### src/rtl/tt_sweep_pkg.sv
// Shared definitions for the truth-table sweeper.
//   state_e     : sweep FSM states
//   ROWS        : number of input combinations of a 3-input gate
//   SETTLE_MIN  : smallest hold time that still lets the synchronizer catch up
//   row_to_bit  : maps a row index {in1,in2,in3} to its bit in the hex gate name
package tt_sweep_pkg;

  typedef enum logic [1:0] {
    StIdle,
    StDrive,
    StSample,
    StDone
  } state_e;

  localparam int unsigned ROWS       = 8;
  localparam int unsigned SETTLE_MIN = 3;

  // Row 000 is the MSB of the gate name, row 111 the LSB.
  function automatic logic [2:0] row_to_bit(input logic [2:0] row);
    return 3'd7 - row;
  endfunction

endpackage

### src/rtl/sync_2ff.sv
// Two-flop synchronizer for a single asynchronous bit.
//   clk   : destination clock
//   rst_n : asynchronous active-low reset, both flops clear to 0
//   d_i   : asynchronous input
//   q_o   : synchronized output
module sync_2ff (
  input  logic clk,
  input  logic rst_n,
  input  logic d_i,
  output logic q_o
);

  logic meta_q;
  logic sync_q;

  always_ff @(posedge clk or negedge rst_n) begin
    if (!rst_n) begin
      meta_q <= 1'b0;
      sync_q <= 1'b0;
    end else begin
      meta_q <= d_i;
      sync_q <= meta_q;
    end
  end

  assign q_o = sync_q;

endmodule

### src/rtl/truth_table_sweeper.sv
// Drives a 3-input gate through all eight input rows, holds each row for SETTLE cycles,
// samples the gate output through a synchronizer and assembles the measured truth table
// in hex-name order, then compares it to a latched reference.
//   clk, rst_n        : clock, asynchronous active-low reset
//   start_i           : begin a sweep (accepted only when idle)
//   abort_i           : cancel a sweep in progress
//   expected_i        : reference truth table, latched on accepted start
//   gate_out_i        : gate output, asynchronous
//   in1_o/in2_o/in3_o : registered stimulus, {in1,in2,in3} = row
//   busy_o            : FSM not idle
//   done_o            : one-cycle pulse when the table is complete
//   tt_o              : measured truth table
//   tt_valid_o        : tt_o complete and paired with the latched reference
//   match_o           : tt_o equals the latched reference, gated by tt_valid_o
module truth_table_sweeper
  import tt_sweep_pkg::*;
#(
  parameter int unsigned SETTLE = 8
) (
  input  logic       clk,
  input  logic       rst_n,
  input  logic       start_i,
  input  logic       abort_i,
  input  logic [7:0] expected_i,
  input  logic       gate_out_i,
  output logic       in1_o,
  output logic       in2_o,
  output logic       in3_o,
  output logic       busy_o,
  output logic       done_o,
  output logic [7:0] tt_o,
  output logic       tt_valid_o,
  output logic       match_o
);

  if (SETTLE < SETTLE_MIN || SETTLE > 255) begin : g_bad_settle
    $fatal(1, "truth_table_sweeper: SETTLE must be in 3..255");
  end

  state_e     state_q, state_d;
  logic [2:0] row_q, row_d;
  logic [7:0] cnt_q, cnt_d;
  logic [7:0] tt_q, tt_d;
  logic       tt_valid_q, tt_valid_d;
  logic [7:0] exp_q, exp_d;
  logic       gate_sync;

  sync_2ff u_sync (
    .clk   (clk),
    .rst_n (rst_n),
    .d_i   (gate_out_i),
    .q_o   (gate_sync)
  );

  always_comb begin
    state_d    = state_q;
    row_d      = row_q;
    cnt_d      = cnt_q;
    tt_d       = tt_q;
    tt_valid_d = tt_valid_q;
    exp_d      = exp_q;
    unique case (state_q)
      StIdle: begin
        if (start_i) begin
          state_d    = StDrive;
          row_d      = 3'd0;
          cnt_d      = 8'd0;
          tt_d       = 8'd0;
          tt_valid_d = 1'b0;
          exp_d      = expected_i;
        end
      end
      StDrive: begin
        if (abort_i) begin
          state_d = StIdle;
          row_d   = 3'd0;
          cnt_d   = 8'd0;
        end else if (cnt_q == 8'(SETTLE - 1)) begin
          state_d = StSample;
        end else begin
          cnt_d = cnt_q + 8'd1;
        end
      end
      StSample: begin
        if (abort_i) begin
          // Partial table is kept but never flagged valid.
          state_d = StIdle;
          row_d   = 3'd0;
          cnt_d   = 8'd0;
        end else begin
          tt_d[row_to_bit(row_q)] = gate_sync;
          // Terminate before incrementing so the row counter never wraps.
          if (row_q == 3'(ROWS - 1)) begin
            state_d    = StDone;
            tt_valid_d = 1'b1;
          end else begin
            state_d = StDrive;
            row_d   = row_q + 3'd1;
            cnt_d   = 8'd0;
          end
        end
      end
      StDone: begin
        state_d = StIdle;
      end
      default: begin
        state_d = StIdle;
      end
    endcase
  end

  always_ff @(posedge clk or negedge rst_n) begin
    if (!rst_n) begin
      state_q    <= StIdle;
      row_q      <= 3'd0;
      cnt_q      <= 8'd0;
      tt_q       <= 8'd0;
      tt_valid_q <= 1'b0;
      exp_q      <= 8'd0;
    end else begin
      state_q    <= state_d;
      row_q      <= row_d;
      cnt_q      <= cnt_d;
      tt_q       <= tt_d;
      tt_valid_q <= tt_valid_d;
      exp_q      <= exp_d;
    end
  end

  assign in1_o      = row_q[2];
  assign in2_o      = row_q[1];
  assign in3_o      = row_q[0];
  assign busy_o     = (state_q != StIdle);
  assign done_o     = (state_q == StDone);
  assign tt_o       = tt_q;
  assign tt_valid_o = tt_valid_q;
  assign match_o    = tt_valid_q && (tt_q == exp_q);

endmodule

### config.mk
export PLATFORM = asap7
export DESIGN_NAME = truth_table_sweeper
export DESIGN_NICKNAME = d
export VERILOG_FILES = /design/src/rtl/tt_sweep_pkg.sv /design/src/rtl/sync_2ff.sv /design/src/rtl/truth_table_sweeper.sv
export SDC_FILE = /design/constraint.sdc
export NUM_CORES = 1
export LEC_CHECK = 0
export ABC_AREA = 1
export BUFFER_PORTS_ARGS = -buffer_cell BUFx4_ASAP7_75t_R
export CAP_MARGIN = 0
export CORE_ASPECT_RATIO = 2
export CORE_MARGIN = 1.5
export CORE_UTILIZATION = 58
export CORNER = BC
export CTS_BUF_LIST = BUFx8_ASAP7_75t_R BUFx16f_ASAP7_75t_R
export CTS_CLUSTER_DIAMETER = 8
export DETAILED_ROUTE_END_ITERATION = 10
export GPL_ROUTABILITY_DRIVEN = 0
export PLACE_DENSITY = 0.78
export REMOVE_ABC_BUFFERS = 1
export SKIP_LAST_GASP = 1
export SYNTH_ARGS = -nofsm -noshare
export SYNTH_HDL_FRONTEND = slang
export SYNTH_SLANG_ARGS = --single-unit
### constraint.sdc
# times in ps, capacitances in fF
create_clock -name clk -period 210 [get_ports clk]
set_input_delay 21 -clock clk [delete_from_list [all_inputs] [get_ports clk]]
set_output_delay 21 -clock clk [all_outputs]
set_load 0.5 [all_outputs]
; Yosys cells after proc, flatten, opt, wreduce, memory -nomap -nowiden
; Index checks and enable logic that the tools add are counted.
[op_classes]
reduce_logical = 12
n_eq_ne = 13
order_cmp = 2
n_mux = 26
addsub = 3
[ops]
columns = op, count
row1 = $mux 8, 6
row2 = $pmux 8 s3, 1
row3 = $pmux 8 s2, 1
row4 = $mux 3, 4
row5 = $reduce_and 4->1, 3
row6 = $mux 2, 5
row7 = $ne 3x3->1 const B, 3
row8 = $pmux 3 s3, 1
row9 = $add 8x1->8 const B, 1
row10 = $bwmux 8, 1
row11 = $eq 8x3->1 const B, 1
row12 = $eq 8x8->1, 1
row13 = $ne 2x2->1 const B, 4
row14 = $pmux 2 s4, 1
row15 = $eq 2x2->1 const B, 2
row16 = $lt 3x4->1 const B, 1
row17 = $mux 1, 4
row18 = $reduce_and 2->1, 2
row19 = $reduce_bool 2->1, 2
row20 = $add 3x1->3 const B, 1
row21 = $demux 1 s3, 1
row22 = $eq 3x3->1 const B, 1
row23 = $ge 3x1->1 const B, 1
row24 = $reduce_and 3->1, 1
row25 = other kinds (6), 7
[totals]
out_inout_bits = 15
ff_bits = 32
inputBits = 13
wordCells = 64

; Depth between registers and ports, before layout
; Gate-level depths: netlist of the first run.
[depth]
ltp_word = 8
depth_mapped = 7
mapped_depth_nobuf = 7

; Hierarchy
; A second synthesis of the first run with hierarchy kept.
[hier_totals]
cells_unflattened = 211
area_unflattened_um2 = 29.379
[modules_own_cells]
columns = module, area_per_inst_um2, cells_per_inst, seq_area_each_um2, instances
row1 = truth_table_sweeper, 28.431, 206, 11.372, 1
row2 = sync_2ff, 0.948, 5, 0.758, 1

; Least setup slack after synthesis of the first run
; OpenSTA, ideal clock, no wires.
[synth_timing]
path_kind = reg-to-reg
from = register state_q[0]
to = register cnt_q[0]
path_stages_with_launch = 7
arrival_time_ps = 173.3
path_slack_ps = 21.2
required_ps = 194.6
setup_ps = 15.4
cell_sequence = DFFASRHQNx1 > INVx4 > NOR2x2 > NAND2x2 > OAI21x1 > NOR2x2 > OAI21x1
[synth_between]
elab_chain_cells = 3
elab_cells_between_ends = 9
[synth_rtl]
columns = item, line_no
row1 = start: declaration, truth_table_sweeper.sv:40  ; state_e state_q, state_d;
row2 = start signal: assignment, truth_table_sweeper.sv:114  ; state_q <= StIdle;
row3 = start signal: assignment, truth_table_sweeper.sv:121  ; state_q <= state_d;
row4 = "$eq 2x1->1, or another cell as far along", truth_table_sweeper.sv:62  ; unique case (state_q)
row5 = "$ne 3x3->1 (no source line), or another cell as far along", -
row6 = $reduce_and 4->1 (no source line), -
row7 = end signal: assignment, truth_table_sweeper.sv:123  ; cnt_q <= cnt_d;
row8 = end: declaration, truth_table_sweeper.sv:42  ; logic [7:0] cnt_q, cnt_d;
; Several ways; a longest one is shown, not always the timed one.
; A chain may end at the register's enable or synchronous reset.

; Worst setup path in the final report of the first run
[layout_timing]
from = register state_q[0]
to = register cnt_q[1]
; Same word-level chain as after synthesis.

==> reports/results.ini, run 1 <==
[clocking]
numClockSinks=32
cts_resized=0
root_buffer=BUFx8
cts.clk_slew.worst_paths_ps=11
cts_made_buffers=5
cts_tree=built
clkLatencyLatePin_ps=36
cts_buffer_depth=2
cts-htree-levels=2

[final_layout]
stdcell_count=361
drive_above_1_share_pct=28.6
multiInputGateArea_um2=15.6
area_delta_synth_final_pct=26.8
utilization_pct=75.3
n_antenna_cell=0
ff_latch_area_um2=12.1
nets=299
fin_area_um2=37.8
fill_cells=287

[die]
dieArea_um2=106
start_util_pct=59.4
io_pins=28
coreArea_um2=50.2
die_h_um=13.1
rows=37
die_w_um=8.07

[drt]
wl_m2_um=157
via_count=2013
drc=0
firstDrtPassIters=3
wl_per_cell_um=1.51
antenna_left=0
wl_um=546
wl_m3_um=337
first_iter_violations=39
wl_m4_um=30
vias_per_cell=5.58

[yosys]
synthCells=216
yosys_warnings=1
ys_seq_area_share_pct=40.7
synth-seq-cells=32
syn_avg_cell_area_um2=0.138
synth_cell_types=27
syn_area_um2=29.8

[sta]
hold_violations=0
holdWs_ps=3.68
fin_crit_ps=191
max_slew.worst_pin.slew_ps=92.6
slew_viol_final=0
rsz0062_at_grt=no
setup_violations=0
tns_ps=0
finClkSkew_ps=1.31
fmax_mhz=5240
slew_headroom_pct=71.1
min_period_over_period_pct=90.8

[worst_setup_path]
slowest_delay_ps=66
crit_path_end_kind=flop
cp_num_buf_inv=1
slowest_stage=DFFASRHQNx1
critPathTopFamily=flip-flops
setup.worst_path.start_class=flop
cp.required_ps=232
r2r_cells=6
path_max_fanout=9
timing.rr.start=state_q[0]
critPathKind=flop to flop
path_cells=INVx4, NOR2x2, NAND2x2, OAI21x1, NOR2x2, OAI21x1
r2r_end=cnt_q[1]
r2r_slack_ps=19
critPathArrivalTime_ps=212

[power_and_ir_drop]
powerDensity_nw_per_um2=25000
peakVddDrop_uv=12300
power.leakage_uw=0.0196

[global_route]
grt_usage_pct=6.64
grt_use_m2_pct=10.7
grt_pass1_wl_um=910
grt_use_m4_pct=2.13
grt-busiest-layer=M3
grt_overflow=0
use_m3_pct=16.2
grt_max_degree=33
grt_pass1_vias=2007

[placed_design]
dpl_cell_area_um2=36.3
dp_hpwl_um=439
dp.cells=350
portBuffers=27

[worst_hold_path]
hp-start=expected_i[1]
hold_class=input port to flop
worstHoldPathCells=2
hold_end=exp_q[1]

[job]
cap_violations=0

[status]
status=finished, final reports clean

-- report_power, final --
part	internal, uW	switching (uW)	leakage (uW)
clock network	152	84.2	0.00111
logic	206	211	0.0151
registers	240	51.3	0.00339
-- timing repair --
item	CTS	global route
hold endpoints to repair	33	1
setup buffers	0	0
hold buffers	2	1
setup endpoints to repair	0	0
-- cell usage after synthesis, drive strengths merged --
cell,n,area [um2]
NOR2,23,2.36
XOR2,2,0.321
OA21,8,0.816
OAI22,1,0.146
AO21,12,1.05
NOR3,3,0.481
OAI21,23,2.68
BUF,6,0.554
OR3,2,0.219
TIEHI,1,0.0437
AND4,2,0.204
INV,31,1.47
NAND3,5,0.802
AND2,5,0.437
OR4,1,0.102
DFFASRHQN,32,12.1
AOI21,4,0.467
NAND2,31,2.83
AND3,16,1.40
XNOR2,8,1.28
-- registers in the layout, summed over array words and instances, names as in the netlist --
signal	count
cnt_q	8
u_sync.q_o	1
u_sync.meta_q	1
exp_q	8
state_q	2
tt_o	8
row_q	3
tt_valid_o	1
-- routing by layer --
metal  part of all wire [%]  vias up
M1                        -      798
M2                       29     1116
M3                       62       77
M4                      5.5       22
M5                      3.8        0
M6                        0        0
M7                        0        -
-- cells by family after synthesis --
family / synth area share, %
xor+xnor: 5.38
flops: 40.7
compound gates: 17.3
buf+inv: 6.80
other cells: 0.147
simple gates: 29.6
-- cell type report --
cell class | instances | share of cell area (%)
clock buffer | 7 | 3.24
clock inverter | 1 | 0.193
inverter | 31 | 3.90
multi-input combinational | 146 | 41.3
sequential | 32 | 32.1
tap | 74 | 5.71
tie | 32 | 3.70
timing repair buffer | 38 | 9.88
-- layout by cell type (no fill, tap or decap), types with 3 or more instances in the layout --
| master | count |
|---|---|
| NOR2x2 | 6 |
| INVx1 | 27 |
| AND3x1 | 16 |
| AO21x1 | 12 |
| NAND2x1 | 29 |
| TIEHIx1 | 32 |
| NAND3x1 | 5 |
| BUFx2 | 3 |
| XNOR2x2 | 8 |
| AOI21x1 | 4 |
| NOR3x1 | 3 |
| BUFx4 | 27 |
| AND2x2 | 5 |
| BUFx8 | 7 |
| NOR2x1 | 17 |
| BUFx3 | 7 |
| DFFASRHQNx1 | 32 |
| OA21x2 | 8 |
| OAI21x1 | 23 |
-- metrics by stage --
stage | power [uW] | setup WS [ps]
6_report | 945 | 19.3
5_1_grt | 978 | 13.1
4_1_cts | 948 | 18.0
3_5_place_dp | 710 | 21.9
3_3_place_gp | 706 | 23.7
2_1_floorplan | 616 | 9.34
-- worst max path at each step --
stage	to	startpoint	slack (ps)	cells after the start
final	cnt_q[1]	state_q[0]	19	6
after global routing	cnt_q[1]	state_q[0]	13	6
after CTS	match_o	tt_o[4]	18	4
after detailed placement	cnt_q[1]	state_q[0]	22	6
after global placement	cnt_q[1]	state_q[0]	24	6
after floorplan	tt_o[1]	state_q[0]	9	6
Power figures use the tool's default switching activity.
==> inputs of run 2 (changes only) <==
- ABC_AREA: 1 -> 0
- PLACE_DENSITY: 0.78 -> 0.79
==> reports/results.ini, run 2 <==
[yosys]
async_reset_ff_share_pct=100  ; unchanged
ys_top_cells_by_count=DFFASRHQNx1, INVx1, AO21x1, NOR2x1
synth-adder-area-share_pct=0  ; unchanged
synthFlopType=DFFASRHQNx1
yosys_warnings=1  ; unchanged
synth_xor_area_share_pct=4.76  ; -0.62 points
synth-seq-cells=32  ; unchanged
synth_top_area_cell=DFFASRHQNx1
synth-simple-area-share_pct=25.4  ; -4.2 points
synth_top_area_share_pct=45.0  ; +4.3 points
synthCells=189  ; -13%
synth_comb_area_leader=simple AND/OR/NAND/NOR gates
ys_seq_area_share_pct=45.0  ; +4.3 points
synth_area_leaders=DFFASRHQNx1, AO21x1, NOR2x1
syn_avg_cell_area_um2=0.142  ; +3.3%
synth_cell_types=34  ; +26%
synth-compound-area-share_pct=16.1  ; -1.2 points
syn_area_um2=26.9  ; -9.6%
yosysMostFrequentCell=DFFASRHQNx1

[worst_setup_path]
critPathArrivalTime_ps=173  ; -40 ps
cp_num_buf_inv=1  ; unchanged
slowest_delay_ps=49  ; -16 ps
slowest_stage=DFFASRHQNx1
cp.required_ps=189  ; -43 ps
critPathKind=flop to output pin
crit_path_end_kind=output pin
r2r_slack_ps=23  ; +4 ps
path_max_fanout=3  ; -6
setup.worst_path.start_class=flop
path_cells=XNOR2x2, AND4x1, AND4x1, BUFx4
crit_top_cell=AND4x1
critPathTopFamily=flip-flops

[power_and_ir_drop]
power.leakage_uw=0.0174  ; -11%
p_sw_share_pct=35.3  ; -1.4 points
clkPwrFrac_pct=26.0  ; +1.0 points
peakVddDrop_uv=13400  ; +8.9%
p_sw_uw=319  ; -8.1%
powerDensity_nw_per_um2=26300  ; +5.2%
seqPwrFrac_pct=32.5  ; +1.7 points
comb_power_share_pct=41.4  ; -2.8 points
p_int_uw=584  ; -2.2%

[drt]
via_count=1923  ; -4.5%
wl_m4_um=32  ; +6.7%
vias_per_cell=5.90  ; +5.8%
first_iter_violations=57  ; +46%
wl_um=521  ; -4.6%
firstDrtPassIters=3  ; unchanged
wl_per_cell_um=1.60  ; +5.7%
antenna_left=0  ; unchanged
drc=0  ; unchanged
wl_m3_um=307  ; -8.9%
wl_m2_um=160  ; +1.9%

[global_route]
grt_max_degree=33  ; unchanged
grt_usage_pct=6.70  ; +0.067 points
grt_pass1_wl_um=857  ; -5.8%
grt_overflow=0  ; unchanged
grt_pass1_vias=1860  ; -7.3%

[sta]
slew_headroom_pct=78.5  ; +7.5 points
fmax_mhz=5170  ; -1.5%
min_period_over_period_pct=92.2  ; +1.3 points
setup_violations=0  ; unchanged
slew_viol_final=0  ; unchanged
hold_violations=0  ; unchanged
tns_ps=0  ; unchanged
finClkSkew_ps=2.19  ; +0.880 ps
fin_crit_ps=194  ; +2.83 ps
rsz0062_at_grt=no
max_slew.worst_pin.slew_ps=68.7  ; -23.9 ps

[placed_design]
dp_hpwl_um=425  ; -3.2%
dp.cells=315  ; -10%
portBuffers=27  ; unchanged

[final_layout]
final_cell_mix=DFFASRHQNx1, TIEHIx1, BUFx4
multiInputGateArea_um2=12.5  ; -20%
stdcell_count=326  ; -9.7%
area_delta_synth_final_pct=27.6
fill_cells=258  ; -10%
nets=268  ; -10%
drive_above_1_share_pct=30.9  ; +2.3 points
ff_latch_area_um2=12.1  ; unchanged
n_antenna_cell=0  ; unchanged

[job]
cap_violations=0  ; unchanged

[status]
status=finished, final reports clean

[clocking]
cts_made_buffers=5  ; unchanged
cts_tree=built
cts.clk_slew.worst_paths_ps=11  ; about the same
postCtsSetupBuffers=0  ; unchanged
clkLatencyLatePin_ps=36  ; about the same
root_buffer=BUFx8
cts-htree-levels=2  ; unchanged
numClockSinks=32  ; unchanged
cts_resized=0  ; unchanged
cts_buffer_depth=2  ; unchanged

[die]
rows=35  ; -5.4%
start_util_pct=59.3  ; -0.11 points
die_h_um=12.6  ; -3.8%
coreArea_um2=45.4  ; -9.5%
dieArea_um2=98.8  ; -6.8%
io_pins=28  ; unchanged
die_w_um=7.82  ; -3.1%

[worst_hold_path]
hold_class=input port to flop

## run 2: changes by cell type in the layout (fill, tap and decap cells not counted), sizes merged, moves of 5 or more
| cell | previous run | this run |
|---|---|---|
| AND4 | 2 | 11 |
| NAND3 | 5 | 0 |
| AO32 | 0 | 5 |
| OAI21 | 23 | 3 |
| AND3 | 16 | 10 |
| OR3 | 2 | 11 |
| NAND2 | 31 | 7 |
| NOR2 | 23 | 16 |
## run 2: worst paths after layout
path	startpoint	end	cells after the start
max reg2reg	state_q[1]	cnt_q[6]	4
min reg2reg	u_sync.meta_q	u_sync.q_o	1
min in group asynchronous	rst_n	exp_q[4]	2
max	tt_o[7]	match_o	4
max in group asynchronous	rst_n	state_q[0]	2
min	expected_i[0]	exp_q[0]	2
## run 2: cell type report
type                       instances  area share (%)
sequential                        32            35.3
clock buffer                       7            3.57
tie                               32            4.07
tap                               70            5.94
clock inverter                     1           0.212
multi-input combinational        119            36.3
inverter                          27            3.69
timing repair buffer              38            10.9
## run 2: timing repair
item | 4_1_cts | 5_1_grt
endpoints found under the setup margin | 0 | 0
hold buffers | 2 | 1
endpoints found under the hold margin | 29 | 1
## run 2: power groups by stage
stage,Combinational [uW],Clock [uW],Sequential (uW)
finish,374,235,294
global route,389,245,298
CTS,374,237,294
detailed placement,372,0,297
global placement,371,0,297
floorplan,280,0,305
## run 2: layer usage
| layer | share of wire (%) | global-route usage [%] | vias up |
|---|---|---|---|
| M6 | 0 | 0 | 0 |
| M7 | 0 | 0 | - |
| M1 | - | - | 754 |
| M5 | 3.8 | 2.41 | 0 |
| M2 | 31 | 11.8 | 1055 |
| M3 | 59 | 15.9 | 89 |
| M4 | 6.1 | 1.85 | 25 |
## run 2: cell families after synthesis
kind of cell	count (synthesis)
xor gates and xnor gates	8
AOI/OAI and AO/OA	39
buffers and inverters	37
DFF	32
and+or+nand+nor	72
other	1
## run 2: worst reg2reg max path, delay by kind of cell (launching register included)
| family | cells | stage delay [ps] |
|---|---|---|
| AND/OR/NAND/NOR | 4 | 109 |
| flip-flops | 1 | 65 |
## run 2: metrics by stage
| step | util, % | cell area, um2 | setup WS [ps] | power [uW] | hold slack [ps] |
|---|---|---|---|---|---|
| 3_5_place_dp | 72.3 | 32.8 | 26.8 | 670 | 27.3 |
| 2_1_floorplan | - | 27.3 | 11.7 | 585 | 4.10 |
| 5_1_grt | 75.6 | 34.4 | 12.2 | 931 | 3.04 |
| 3_3_place_gp | 72.3 | 32.8 | 30.2 | 667 | 27.3 |
| 6_report | 75.6 | 34.4 | 16.5 | 903 | 3.80 |
| 4_1_cts | 75.5 | 34.3 | 16.2 | 905 | 0.663 |
==> inputs of run 3 (changes only) <==
- CORE_UTILIZATION: 58 -> 30
- PLACE_DENSITY: 0.79 -> 0.46
==> reports/results.ini, run 3 (synthesis gave the netlist of run 2 again) <==
[global_route]
grt_usage_pct=4.98  ; -1.7 points
grt_overflow=0  ; unchanged
grt_pass1_wl_um=988  ; +15%
grt_pass1_vias=1861  ; +0.054%
grt_max_degree=33  ; unchanged

[job]
cap_violations=0  ; unchanged

[worst_setup_path]
critPathTopFamily=flip-flops
path_max_fanout=3  ; unchanged
timing.rr.start=state_q[0]
slowest_stage=DFFASRHQNx1
r2r_slack_ps=20  ; -3 ps
setup.worst_path.start_class=flop
cp_num_buf_inv=1  ; unchanged
path_cells=XNOR2x2, AND4x1, AND4x1, BUFx4
crit_top_cell=AND4x1
crit_path_end_kind=output pin
slowest_delay_ps=50  ; about the same
critPathKind=flop to output pin
cp.required_ps=189  ; about the same
r2r_cells=4  ; unchanged
r2r_end=cnt_q[5]
critPathArrivalTime_ps=173  ; about the same

[final_layout]
nets=268  ; unchanged
n_antenna_cell=0  ; unchanged
drive_above_1_share_pct=30.1  ; -0.78 points
fill_cells=470  ; +82%
area_delta_synth_final_pct=30.0
final_cell_mix=DFFASRHQNx1, TIEHIx1, BUFx4

[clocking]
cts_made_buffers=5  ; unchanged
cts-htree-levels=2  ; unchanged
clkLatencyLatePin_ps=36  ; about the same
postCtsSetupBuffers=0  ; unchanged
cts.clk_slew.worst_paths_ps=10  ; about the same
cts_resized=0  ; unchanged
cts_buffer_depth=2  ; unchanged
cts_tree=built
root_buffer=BUFx8
numClockSinks=32  ; unchanged

[drt]
via_count=1917  ; -0.31%
drc=0  ; unchanged
firstDrtPassIters=2  ; -1
antenna_left=0  ; unchanged
wl_m4_um=30  ; -6.3%
first_iter_violations=23  ; -60%
top_layer=M5
wl_m2_um=187  ; +17%
vias_per_cell=5.42  ; -8.2%
wl_um=615  ; +18%
wl_m3_um=374  ; +22%
wl_per_cell_um=1.74  ; +8.7%

[placed_design]
place_ws_ps=22.9  ; -3.91 ps
portBuffers=27  ; unchanged
dp_hpwl_um=500  ; +18%

[sta]
fin_crit_ps=194  ; +0.263 ps
max_slew.worst_pin.slew_ps=68.1  ; -0.559 ps
holdWs_ps=4.08  ; +0.279 ps
setup_violations=0  ; unchanged
fmax_mhz=5160  ; -0.14%
slew_viol_final=0  ; unchanged
finClkSkew_ps=1.49  ; -0.699 ps
slew_headroom_pct=78.7  ; +0.17 points
setup_ws_ps=16.2  ; -0.263 ps
tns_ps=0  ; unchanged
rsz0062_at_grt=no
min_period_over_period_pct=92.3  ; +0.13 points
hold_violations=0  ; unchanged

[die]
die_h_um=16.4  ; +30%
start_util_pct=30.6  ; -29 points
rows=49  ; +40%
die_w_um=9.70  ; +24%
dieArea_um2=159  ; +61%
io_pins=28  ; unchanged
coreArea_um2=87.9  ; +93%

[status]
status=finished, final reports clean

[power_and_ir_drop]
peakVddDrop_uv=5970  ; -56%
powerDensity_nw_per_um2=25400  ; -3.5%
power.leakage_uw=0.0173  ; -0.83%

[worst_hold_path]
worstHoldPathCells=2  ; unchanged
hp-start=expected_i[2]
hold_class=input port to flop
hold_end=exp_q[2]

[run 3: cell types whose count changed in the layout (fill, tap and decap cells not counted)]
cell   before  now
BUFx8       7    6
INVx1      24   26
INVx3       2    1
[run 3: routing by layer]
metal | track usage (%) | vias to the layer above
M7 | 0 | -
M2 | 8.07 | 1073
M6 | 0 | 0
M3 | 12.5 | 73
M5 | 1.92 | 0
M4 | 1.29 | 17
M1 | - | 754
[run 3: worst max path at each step]
stage / slack, ps / depth (start not counted) / from / end
3_3_place_gp: 26 / 4 / state_q[0] / cnt_q[5]
4_1_cts: 15 / 4 / tt_o[7] / match_o
6_report: 16 / 4 / tt_o[7] / match_o
3_5_place_dp: 23 / 4 / state_q[0] / cnt_q[4]
2_1_floorplan: 12 / 4 / row_q[1] / cnt_q[5]
5_1_grt: 12 / 4 / tt_o[7] / match_o
[run 3: power by group]
group | switching, uW | leakage, uW | internal (uW)
combinational | 180 | 0.0130 | 196
clock | 79.8 | 0.000946 | 131
sequential | 63.5 | 0.00339 | 238
total | 324 | 0.0173 | 564
[run 3: area by class of cell]
| cell class | instances | area (um2) | area share, % |
|---|---|---|---|
| Tie cell | 32 | 1.40 | 4.00 |
| Clock buffer | 6 | 1.05 | 3.00 |
| Sequential cell | 32 | 12.1 | 34.7 |
| Multi-Input combinational cell | 119 | 12.5 | 35.7 |
| Timing Repair Buffer | 38 | 3.73 | 10.7 |
| Clock inverter | 2 | 0.0875 | 0.250 |
| Inverter | 27 | 1.27 | 3.62 |
| Tap cell | 98 | 2.86 | 8.16 |
[run 3: metrics by stage]
step	util, %	cell area [um2]	std cells	power [uW]
floorplan	-	27.3	210	585
global placement	38.3	33.7	343	681
detailed placement	38.3	33.7	343	681
CTS	39.8	35.0	354	897
global route	39.8	35.0	354	923
finish	39.8	35.0	354	888
[run 3: what timing repair did]
action,in CTS,in global routing
hold buffers,3,0
hold endpoints to repair,23,0
setup endpoints to repair,0,0
